## config.mk

```make
export PLATFORM = ihp-sg13g2
export DESIGN_NAME = ddr_to_rgb
export DESIGN_NICKNAME = d
export VERILOG_FILES = /design/src/rtl/ddr_to_rgb_pkg.sv /design/src/rtl/axis_out_reg.sv /design/src/rtl/ddr_to_rgb.sv
export SDC_FILE = /design/constraint.sdc
export NUM_CORES = 1
export LEC_CHECK = 0
export BUFFER_PORTS_ARGS = -buffer_cell sg13g2_buf_2
export CORE_ASPECT_RATIO = 0.6
export CORE_MARGIN = 18
export CORE_UTILIZATION = 48
export DETAILED_ROUTE_END_ITERATION = 7
export PLACE_DENSITY = 0.81
export SYNTH_ARGS = -nofsm -noshare
export SYNTH_HDL_FRONTEND = slang
export SYNTH_SLANG_ARGS = --single-unit
```

## constraint.sdc

```tcl
create_clock -name clk -period 1.3 [get_ports clk]
set_input_delay 0.195 -clock clk [delete_from_list [all_inputs] [get_ports clk]]
set_output_delay 0.195 -clock clk [all_outputs]
set_load 0.005 [all_outputs]
```

## src/rtl/ddr_to_rgb_pkg.sv

```systemverilog
// Shared MCB definitions for the DDR frame-buffer reader and writer:
// MCB command instruction codes and the depth of the MCB user-port FIFOs.
package ddr_to_rgb_pkg;

    localparam logic [2:0] MCB_INSTR_WRITE                = 3'b000;
    localparam logic [2:0] MCB_INSTR_READ                 = 3'b001;
    localparam logic [2:0] MCB_INSTR_WRITE_AUTO_PRECHARGE = 3'b010;
    localparam logic [2:0] MCB_INSTR_READ_AUTO_PRECHARGE  = 3'b011;

    localparam int MCB_FIFO_DEPTH = 64;

endpackage

```

## src/rtl/axis_out_reg.sv

```systemverilog
// One-entry AXI4-Stream output register. A load captures a new beat;
// the beat is held unchanged until the sink accepts it.
module axis_out_reg #(
    parameter int WIDTH = 24
) (
    input  logic             clk,
    input  logic             rst_n,
    input  logic             load,
    input  logic [WIDTH-1:0] din,
    input  logic             user_in,
    input  logic             last_in,
    input  logic             tready,
    output logic [WIDTH-1:0] tdata,
    output logic             tvalid,
    output logic             tuser,
    output logic             tlast
);

    // Valid rises on a load and falls only after a handshake with no new load
    always_ff @(posedge clk or negedge rst_n) begin
        if (!rst_n) begin
            tvalid <= 1'b0;
        end else if (load) begin
            tvalid <= 1'b1;
        end else if (tready) begin
            tvalid <= 1'b0;
        end
    end

    // Payload changes only on a load, so it stays stable while stalled
    always_ff @(posedge clk or negedge rst_n) begin
        if (!rst_n) begin
            tdata <= '0;
            tuser <= 1'b0;
            tlast <= 1'b0;
        end else if (load) begin
            tdata <= din;
            tuser <= user_in;
            tlast <= last_in;
        end
    end

endmodule

```

## src/rtl/ddr_to_rgb.sv

```systemverilog
// DDR frame reader: issues fixed-length READ bursts on MCB port 1, walking the
// stored frame from the base address and wrapping at frame end, and streams
// the returned words out as AXI4-Stream pixels with SOF on tuser, EOF on tlast.
module ddr_to_rgb import ddr_to_rgb_pkg::*; #(
    parameter int RGB_WIDTH       = 24,
    parameter int BURST_LEN       = 64,
    parameter int FRAME_WORDS     = 307200,
    parameter int FRAME_BASE_ADDR = 0
) (
    input  logic                 clk,
    input  logic                 rst_n,
    input  logic                 c3_calib_done,
    output logic                 c3_p1_cmd_en,
    output logic [2:0]           c3_p1_cmd_instr,
    output logic [5:0]           c3_p1_cmd_bl,
    output logic [29:0]          c3_p1_cmd_byte_addr,
    input  logic                 c3_p1_cmd_empty,
    input  logic                 c3_p1_cmd_full,
    output logic                 c3_p1_rd_en,
    input  logic [31:0]          c3_p1_rd_data,
    input  logic                 c3_p1_rd_empty,
    input  logic                 c3_p1_rd_full,
    input  logic [6:0]           c3_p1_rd_count,
    input  logic                 c3_p1_rd_overflow,
    input  logic                 c3_p1_rd_error,
    output logic [RGB_WIDTH-1:0] m_axis_tdata,
    output logic                 m_axis_tvalid,
    input  logic                 m_axis_tready,
    output logic                 m_axis_tuser,
    output logic                 m_axis_tlast,
    output logic [7:0]           led
);

    localparam int PIX_W = (FRAME_WORDS > 1) ? $clog2(FRAME_WORDS) : 1;
    localparam int WL_W  = $clog2(MCB_FIFO_DEPTH) + 1;

    localparam logic [PIX_W-1:0] LAST_PIX    = PIX_W'(FRAME_WORDS - 1);
    localparam logic [29:0]      BASE_ADDR   = 30'(FRAME_BASE_ADDR);
    localparam logic [29:0]      BURST_BYTES = 30'(BURST_LEN * 4);
    localparam logic [WL_W-1:0]  BURST_WORDS = WL_W'(BURST_LEN);
    localparam logic [5:0]       CMD_BL      = 6'(BURST_LEN - 1);

    typedef enum logic [1:0] {
        ST_FLUSH,
        ST_WAIT_CALIB,
        ST_CMD,
        ST_STREAM
    } state_t;

    state_t            state;
    state_t            state_nxt;
    logic [29:0]       addr;
    logic [WL_W-1:0]   words_left;
    logic [PIX_W-1:0]  pixel_idx;
    logic [5:0]        frame_count;
    logic              err_sticky;
    logic              calib_q;
    logic              cmd_go;
    logic              load;
    logic              flush_pop;
    logic              unused_inputs;

    assign unused_inputs = &{1'b0, c3_p1_rd_full, c3_p1_rd_data};

    // State register
    always_ff @(posedge clk or negedge rst_n) begin
        if (!rst_n) begin
            state <= ST_FLUSH;
        end else begin
            state <= state_nxt;
        end
    end

    // Next state: flush stale data, wait for calibration, then alternate command / stream
    always_comb begin
        state_nxt = state;
        case (state)
            ST_FLUSH:      if (c3_p1_rd_empty && c3_p1_cmd_empty) state_nxt = ST_WAIT_CALIB;
            ST_WAIT_CALIB: if (c3_calib_done) state_nxt = ST_CMD;
            ST_CMD:        if (cmd_go) state_nxt = ST_STREAM;
            ST_STREAM:     if (words_left == '0) state_nxt = ST_CMD;
            default:       state_nxt = ST_FLUSH;
        endcase
    end

    // State outputs: command issue only with an empty read FIFO keeps one burst in flight
    always_comb begin
        cmd_go    = 1'b0;
        load      = 1'b0;
        flush_pop = 1'b0;
        case (state)
            ST_FLUSH:  flush_pop = !c3_p1_rd_empty;
            ST_CMD:    cmd_go    = !c3_p1_cmd_full && (c3_p1_rd_count == 7'd0);
            ST_STREAM: load      = !c3_p1_rd_empty && (words_left != '0) &&
                                   (!m_axis_tvalid || m_axis_tready);
            default:   ;
        endcase
    end

    assign c3_p1_rd_en         = rst_n && (flush_pop || load);
    assign c3_p1_cmd_en        = cmd_go;
    assign c3_p1_cmd_instr     = cmd_go ? MCB_INSTR_READ : 3'b000;
    assign c3_p1_cmd_bl        = cmd_go ? CMD_BL : 6'd0;
    assign c3_p1_cmd_byte_addr = cmd_go ? addr : 30'd0;

    // Burst bookkeeping: beats remaining, pixel position, address advance and frame wrap
    always_ff @(posedge clk or negedge rst_n) begin
        if (!rst_n) begin
            addr        <= BASE_ADDR;
            words_left  <= '0;
            pixel_idx   <= '0;
            frame_count <= '0;
        end else begin
            if (cmd_go) begin
                words_left <= BURST_WORDS;
            end else if (load) begin
                words_left <= words_left - 1'b1;
            end
            if (load) begin
                pixel_idx <= (pixel_idx == LAST_PIX) ? '0 : pixel_idx + 1'b1;
            end
            if (state == ST_STREAM && words_left == '0) begin
                if (pixel_idx == '0) begin
                    addr        <= BASE_ADDR;
                    frame_count <= frame_count + 1'b1;
                end else begin
                    addr <= addr + BURST_BYTES;
                end
            end
        end
    end

    // Sticky MCB error flag and registered calibration status for the LEDs
    always_ff @(posedge clk or negedge rst_n) begin
        if (!rst_n) begin
            err_sticky <= 1'b0;
            calib_q    <= 1'b0;
        end else begin
            calib_q <= c3_calib_done;
            if (c3_p1_rd_overflow || c3_p1_rd_error) begin
                err_sticky <= 1'b1;
            end
        end
    end

    assign led = {frame_count, err_sticky, calib_q};

    axis_out_reg #(
        .WIDTH (RGB_WIDTH)
    ) u_out_reg (
        .clk     (clk),
        .rst_n   (rst_n),
        .load    (load),
        .din     (c3_p1_rd_data[RGB_WIDTH-1:0]),
        .user_in (pixel_idx == '0),
        .last_in (pixel_idx == LAST_PIX),
        .tready  (m_axis_tready),
        .tdata   (m_axis_tdata),
        .tvalid  (m_axis_tvalid),
        .tuser   (m_axis_tuser),
        .tlast   (m_axis_tlast)
    );

endmodule

```

==> results_dict.tcl, run 1 <==
set metrics [dict create \
    final.setup_skew_ns 0.01369 \
    worst_slew_pin_slew_ns 0.2377 \
    post-synth-top-area-fraction_pct 55.21 \
    critical_path_cell_by_cell "nor4_2 -> buf_2 -> a221oi_1 -> buf_2 -> buf_8 -> o21ai_1 -> inv_1 -> buf_2" \
    num_vias 3791 \
    die_w_um 197.8 \
    worst_ep_required_time_ns 1.11 \
    initial_core_util_pct 49.49 \
    cts.sink_count 85 \
    path_max_fanout 2 \
    violations "fanout limit, setup timing" \
    run_status "finished, violations left" \
    area_growth_syn_to_layout_pct 38.63 \
    vdd_drop_max_v 0.009980 \
    synth.distinct_cells 33 \
    setup-violations-final 53 \
    register_area_um2 4173 \
    peak_per_stage_delay_on_the_critical_path_ns 0.18 \
    grt-ovfl-total 0 \
    root_buffer "sg13g2_buf_8" \
    drt_drc_violations_left 0 \
    pin_count_of_the_biggest_net_entering_global_routing 17 \
    timing.hold.worst.class "in2reg" \
    cts_made_buffers 17 \
    setup_ws_ns -0.1712 \
    cts.reportedPaths.clkPinSlew_ns 0.03 \
    ys_seq_area_share_pct 55.21 \
    yosys_register_bits 85 \
    achievable_freq_mhz 679.7 \
    total_power_divided_by_cell_area_nw_per_um2 806.1 \
    rows 25 \
    detailedRoute.firstIterationViolations 312 \
    static-leakage-power_nw 391.3 \
    coreArea_um2 15240 \
    start_kind "flop" \
    grt_setup_unrepaired "true" \
    grt.total_usage_pct 8.508 \
    totalNegativeSetupSlack_ns -3.608 \
    yosysWarningCount 1 \
    period_minus_slack_ns 1.471 \
    fillerInstances 698 \
    drv_cap 0 \
    timing.critical_path.slowest_stage_cell "sg13g2_dfrbpq_1" \
    crit_type "reg2out" \
    fp.dieArea_um2 26330 \
    h-tree-depth 4 \
    final-hold-violation-count 0 \
    ant_nets 0 \
    mappedNetlistArea_um2 7542 \
    report.final.slew_viol_count 0 \
    fraction_of_layout_cells_with_a_size_suffix_above_1_pct 28.59 \
    drv_fanout 1 \
    via_per_inst 5.989 \
    crit_path_leading_delay_family "buffers and inverters" \
    tapCellCount 0 \
    worstPathBufferInverterCount 5 \
    synthDominantAreaCellType "sg13g2_dfrbpq_1" \
    maxSlewHeadroom_pct 90.52 \
    gp_routability_congestion 0.5839 \
    clock_latency_ns 0.30 \
    die_y_um 133.1 \
    dp_hpwl_um 12610 \
    grt_antenna_before_repair 0 \
    top_cell_by_count_worst_path "sg13g2_buf_2" \
    worst_setup_path_end_kind "output pin" \
    cts_tree "built" \
    area_of_combinational_cells_with_multiple_inputs_um2 3099 \
    routed_wirelength_normalized_by_instance_count_um 27.36 \
    syn-instance-count 412 \
    cts.path.max_buffers 2 \
    io_buffers 105 \
    layout_worst_path_cycle_share_pct 113.2 \
    layout.nets 673 \
    cp_data_arrival_time_ns 1.28 \
    synth.top_cells.by_area "sg13g2_dfrbpq_1, sg13g2_mux2_1, sg13g2_o21ai_1, sg13g2_and2_1, sg13g2_xnor2_1" \
    first_pass_grt_wire_length_um 25570 \
    hold_ws_ns 0.08297 \
    syn_area_per_cell_um2 18.31 \
    dr.pass1.iters 4 \
    floorplan.io_pins 125 \
    layout.cells.most_common "sg13g2_buf_2" \
    antenna-diode-count 0 \
    grt_pass1_vias 3843 \
    wl_um 17320 \
    layout.cells.most_common_list "sg13g2_buf_2, sg13g2_dfrbpq_1, sg13g2_buf_1" \
]
[registers in the layout, indices dropped and copies added (netlist names)]
signal            flops
u_out_reg.tdata      24
addr                 22
pixel_idx            19
words_left            7
frame_count           6
state                 2
calib_q               1
err_sticky            1
u_out_reg.tlast       1
u_out_reg.tuser       1
u_out_reg.tvalid      1
[per-stage QoR]
stage	setup WS [ns]	cells	util, %	power [mW]	area, µm²
floorplan	0.06627	421	-	4.961	7608
finish	-0.1712	633	68.61	8.429	10460
CTS	-0.1512	618	66.12	8.348	10080
detailed placement	-0.03109	572	59.02	5.532	8996
global route	-0.2545	633	68.61	8.732	10460
global placement	0.02592	571	58.98	5.469	8989
[metal layers]
layer   vias to the layer above  track usage [%]  wire [µm]
Metal5                        -                0          0
Metal4                        0           0.3614        772
Metal3                      119            14.15       7867
Metal2                     1748            20.28       8679
Metal1                     1924                -          -
[logic make-up after synthesis]
logic type             count (synthesis)  synth area share, %
flip-flops                            85                55.21
AO/OA/AOI/OAI                         78                9.978
other                                  1              0.09623
buffers and inverters                 46                4.595
AND/OR/NAND/NOR                      151                19.05
XOR/XNOR                              25                4.811
multiplexers                          26                6.255
[path summary, 6_finish.rpt]
path	from	endpoint	slack, ns	cells after the start
worst max-delay path	words_left[1]$_DFFE_PN0P_	c3_p1_rd_en	-0.17	8
worst min-delay path	c3_p1_rd_error	err_sticky$_DFFE_PN0P_	0.08	2
worst max register to register	words_left[5]$_DFFE_PN0P_	words_left[4]$_DFFE_PN0P_	-0.12	10
worst min register to register	pixel_idx[10]$_DFFE_PN0P_	pixel_idx[10]$_DFFE_PN0P_	0.29	1
max in group asynchronous	rst_n	u_out_reg.tdata[1]$_DFFE_PN0P_	0.63	3
min in group asynchronous	rst_n	addr[18]$_DFFE_PN0P_	0.30	2
[layout make-up]
class | count | area share, %
repair buffers | 221 | 21.50
tie cells | 10 | 0.6941
flip-flops and latches | 85 | 39.91
inverters | 9 | 0.5206
multi-input cells | 280 | 29.64
clock buffers | 17 | 7.166
clock inverters | 11 | 0.5726
[synthesized netlist by cell type]
library cell,number
sg13g2_buf_4,1
sg13g2_or3_1,1
sg13g2_o21ai_1,48
sg13g2_nor2_1,13
sg13g2_buf_1,32
sg13g2_and4_1,6
sg13g2_or2_1,4
sg13g2_a21o_1,4
sg13g2_and2_1,28
sg13g2_nand4_1,11
sg13g2_xnor2_1,17
sg13g2_inv_1,9
sg13g2_tielo,1
sg13g2_and3_1,4
sg13g2_a21oi_1,13
sg13g2_nor4_2,2
sg13g2_nand2_1,27
sg13g2_a21oi_2,1
sg13g2_a22oi_1,11
sg13g2_buf_8,1
sg13g2_nor3_1,11
sg13g2_nor4_1,9
sg13g2_dfrbpq_1,85
sg13g2_nor2_2,1
sg13g2_buf_2,3
sg13g2_nand3_1,17
sg13g2_nand2b_1,10
sg13g2_nand3b_1,3
sg13g2_a221oi_1,1
sg13g2_xor2_1,8
sg13g2_nor2b_1,2
sg13g2_nor3_2,2
sg13g2_mux2_1,26
[power by group]
part           switching [mW]  total, mW  internal (mW)
registers               0.180       4.33           4.15
logic                   0.678       1.38          0.702
clock network           0.852       2.72           1.87
[what timing repair did]
action,in CTS,in global routing
setup endpoints to repair,35,91
gates resized for setup,31,39
setup buffers,17,21
endpoints found under the hold margin,1,0
pin swaps,8,20
hold buffers,1,0
(Power assumes the default switching activity.)
==> run 2, diff against run 1 <==
==> constraint.sdc (replaced) <==
create_clock -name clk -period 1.3 [get_ports clk]
set_input_delay 0 -clock clk [delete_from_list [all_inputs] [get_ports clk]]
set_output_delay 0 -clock clk [all_outputs]
set_load 0.005 [all_outputs]
==> run 2 against run 1 <==
Effect of this change: the flow finishes with violations (fanout limit); clock power is essentially flat; register-to-register slack improved by 0.14 ns; total power shrank 0.35%; critical path type unchanged; largest cell class unchanged; sequential share of layout area shrank 0.80 points; hold slack lost 0.028 ns; core utilization increased by 1.5 points; cell count up 3.8%; critical endpoint unchanged; sequential cell count did not move; combinational power is essentially flat; clock-buffer cell count unchanged; highest routed layer unchanged; cell area is 2.2% higher; sequential power about the same.
==> results_dict.tcl, run 2 (synthesis results as in run 1) <==
set metrics [dict create \
    critical_path_cell_by_cell "nor4_2 -> buf_2 -> a221oi_1 -> buf_2 -> buf_8 -> o21ai_1 -> inv_1 -> buf_2" \
    worst_reg_to_reg_cells 8 \
    static-leakage-power_nw 378.4 \
    route.metal3.wl_um 7732 \
    worst_hold_path.num_cells 5 \
    routed_metal2_length_um 8743 \
    power_report.internal_total_mw 6.731 \
    h-tree-depth 4 \
    layout.nets 697 \
    hold-path-endpoint "pixel_idx[4]$_DFFE_PN0P_" \
    largest_register_ff_count 24 \
    cts.sink_count 85 \
    cts_made_buffers 17 \
    achievable_freq_mhz 774.7 \
    vdd_drop_max_v 0.01194 \
    timing.critical_path.slowest_stage_cell "sg13g2_dfrbpq_2" \
    layout_worst_path_cycle_share_pct 99.30 \
    routed_wirelength_normalized_by_instance_count_um 25.87 \
    rows 25 \
    worst_slew_pin_slew_ns 0.2356 \
    io_buffers 105 \
    num_vias 3823 \
    crit_path_start "words_left[0]$_DFFE_PN0P_" \
    dp_hpwl_um 12250 \
    die_w_um 197.8 \
    numPlacedInstances 575 \
    total_switching_power_mw 1.667 \
    finalPower_mw 8.399 \
    layout.cells.most_common_list "sg13g2_buf_2, sg13g2_dfrbpq_1, sg13g2_buf_1" \
    register_area_um2 4180 \
    setup-violations-final 0 \
    clock_latency_ns 0.29 \
    detailroute.wirelength.metal4_um 521 \
    min_from "c3_p1_rd_empty" \
    cts_tree "built" \
    setup.reg_to_reg.worst_slack_ns 0.02 \
    pwr-share-clk_pct 32.1 \
    drt_drc_violations_left 0 \
    crit_type "reg2out" \
    tapCellCount 0 \
    report.final.slew_viol_count 0 \
    comb_power_share_pct 16.4 \
    power.switching_fraction_pct 19.85 \
    pin_count_of_the_biggest_net_entering_global_routing 17 \
    fillerInstances 668 \
    final-hold-violation-count 0 \
    gp_routability_congestion 0.5788 \
    initial_core_util_pct 49.49 \
    die_y_um 133.1 \
    path_max_fanout 4 \
    layout.cells.most_common "sg13g2_buf_2" \
    worst_setup_path_end_kind "output pin" \
    regMostFlops "u_out_reg.tdata" \
    post_layout_nonfiller_instances 657 \
    cp_data_arrival_time_ns 1.29 \
    start_kind "flop" \
    detailedRoute.firstIterationViolations 235 \
    drv_cap 0 \
    grt_antenna_before_repair 0 \
    total_power_divided_by_cell_area_nw_per_um2 785.8 \
    peak_per_stage_delay_on_the_critical_path_ns 0.19 \
    wl_um 17000 \
    period_minus_slack_ns 1.291 \
    final.setup_skew_ns 0.008895 \
    timing.hold.worst.class "in2reg" \
    first_pass_grt_wire_length_um 25950 \
    coreArea_um2 15240 \
    antenna-diode-count 0 \
    worstPathBufferInverterCount 5 \
    worst_r2r_startpoint "addr[21]$_DFFE_PN0P_" \
    run_status "finished, violations left" \
    grt.total_usage_pct 8.571 \
    cts.reportedPaths.clkPinSlew_ns 0.03 \
    dr.pass1.iters 4 \
    drv_fanout 1 \
    maxSlewHeadroom_pct 90.60 \
    root_buffer "sg13g2_buf_8" \
    worst_ep_required_time_ns 1.30 \
    layout_top_registers "u_out_reg.tdata: 24 flops, addr: 22 flops, pixel_idx: 19 flops" \
    area_growth_syn_to_layout_pct 41.71 \
    violations "fanout limit" \
    seqPwrFrac_pct 51.5 \
    area_of_combinational_cells_with_multiple_inputs_um2 3117 \
    via_per_inst 5.819 \
    crit_path_leading_delay_family "buffers and inverters" \
    fp.dieArea_um2 26330 \
    grt_setup_unrepaired "true" \
    post_dp_cell_area_um2 8936 \
    floorplan.io_pins 125 \
    top_cell_by_count_worst_path "sg13g2_buf_2" \
    grt_pass1_vias 3950 \
    cts.path.max_buffers 2 \
    ant_nets 0 \
    fraction_of_layout_cells_with_a_size_suffix_above_1_pct 28.77 \
    worst_r2r_endpoint "addr[25]$_DFFE_PN0P_" \
    grt-ovfl-total 0 \
    finish.instance_area_um2 10690 \
]
==> run 2: area by class of cell <==
type | count | area share (%)
Tie cell | 10 | 0.6790
Inverter | 9 | 0.4583
Sequential cell | 85 | 39.11
Timing Repair Buffer | 245 | 23.02
Clock inverter | 11 | 0.5602
Clock buffer | 17 | 7.011
Multi-Input combinational cell | 280 | 29.16
==> run 2: through the flow <==
step | hold slack (ns) | setup TNS, ns | worst slack (ns) | utilization (%)
floorplan | 0.03223 | 0 | 0.06627 | -
global placement | 0.1011 | 0 | 0.009346 | 58.63
finish | 0.05469 | 0 | 0.009097 | 70.13
CTS | 0.03222 | 0 | 0.0009391 | 67.62
global route | 0.04456 | -0.9032 | -0.07338 | 70.13
detailed placement | 0.1016 | -0.5399 | -0.07887 | 58.63
==> run 2: timing repair <==
item	in CTS	in global routing
cloned	0	0
setup buffers	4	20
hold buffers	30	0
hold endpoints to repair	30	0
pin swaps	5	19
setup endpoints to repair	36	80
resized for setup	11	44
==> run 2: worst reg2reg max path, delay by kind of cell, from the launching register on <==
| kind | cells | stage delay [ns] |
|---|---|---|
| AO/OA/AOI/OAI | 3 | 0.25 |
| AND/OR/NAND/NOR | 2 | 0.32 |
| flip-flops | 1 | 0.21 |
| buffers and inverters | 3 | 0.39 |
==> run 2: how the worst max path moves through the flow <==
stage	slack, ns	end	cells past startpoint
after global routing	-0.07	addr[27]$_DFFE_PN0P_	8
after CTS	0.0009	pixel_idx[13]$_DFFE_PN0P_	8
final	0.009	c3_p1_rd_en	8
after floorplan	0.07	frame_count[5]$_DFFE_PN0P_	6
after global placement	0.009	addr[14]$_DFFE_PN0P_	7
after detailed placement	-0.08	addr[25]$_DFFE_PN0P_	7
==> run 2: routing by layer <==
layer / vias to the layer above / global-route usage, % / share of wire, %
Metal5: - / 0 / 0
Metal1: 1980 / - / -
Metal4: 0 / 0.1893 / 3.1
Metal2: 1749 / 20.34 / 51
Metal3: 94 / 14.45 / 45
==> run 2: power by group through the flow <==
stage                     Clock, mW  Combinational [mW]  Sequential (mW)
after floorplan                   0               0.617             4.34
after global placement            0                1.13             4.33
after detailed placement          0                1.17             4.34
after CTS                      2.72                1.27             4.32
after global routing           2.84                1.50             4.36
final                          2.69                1.38             4.33
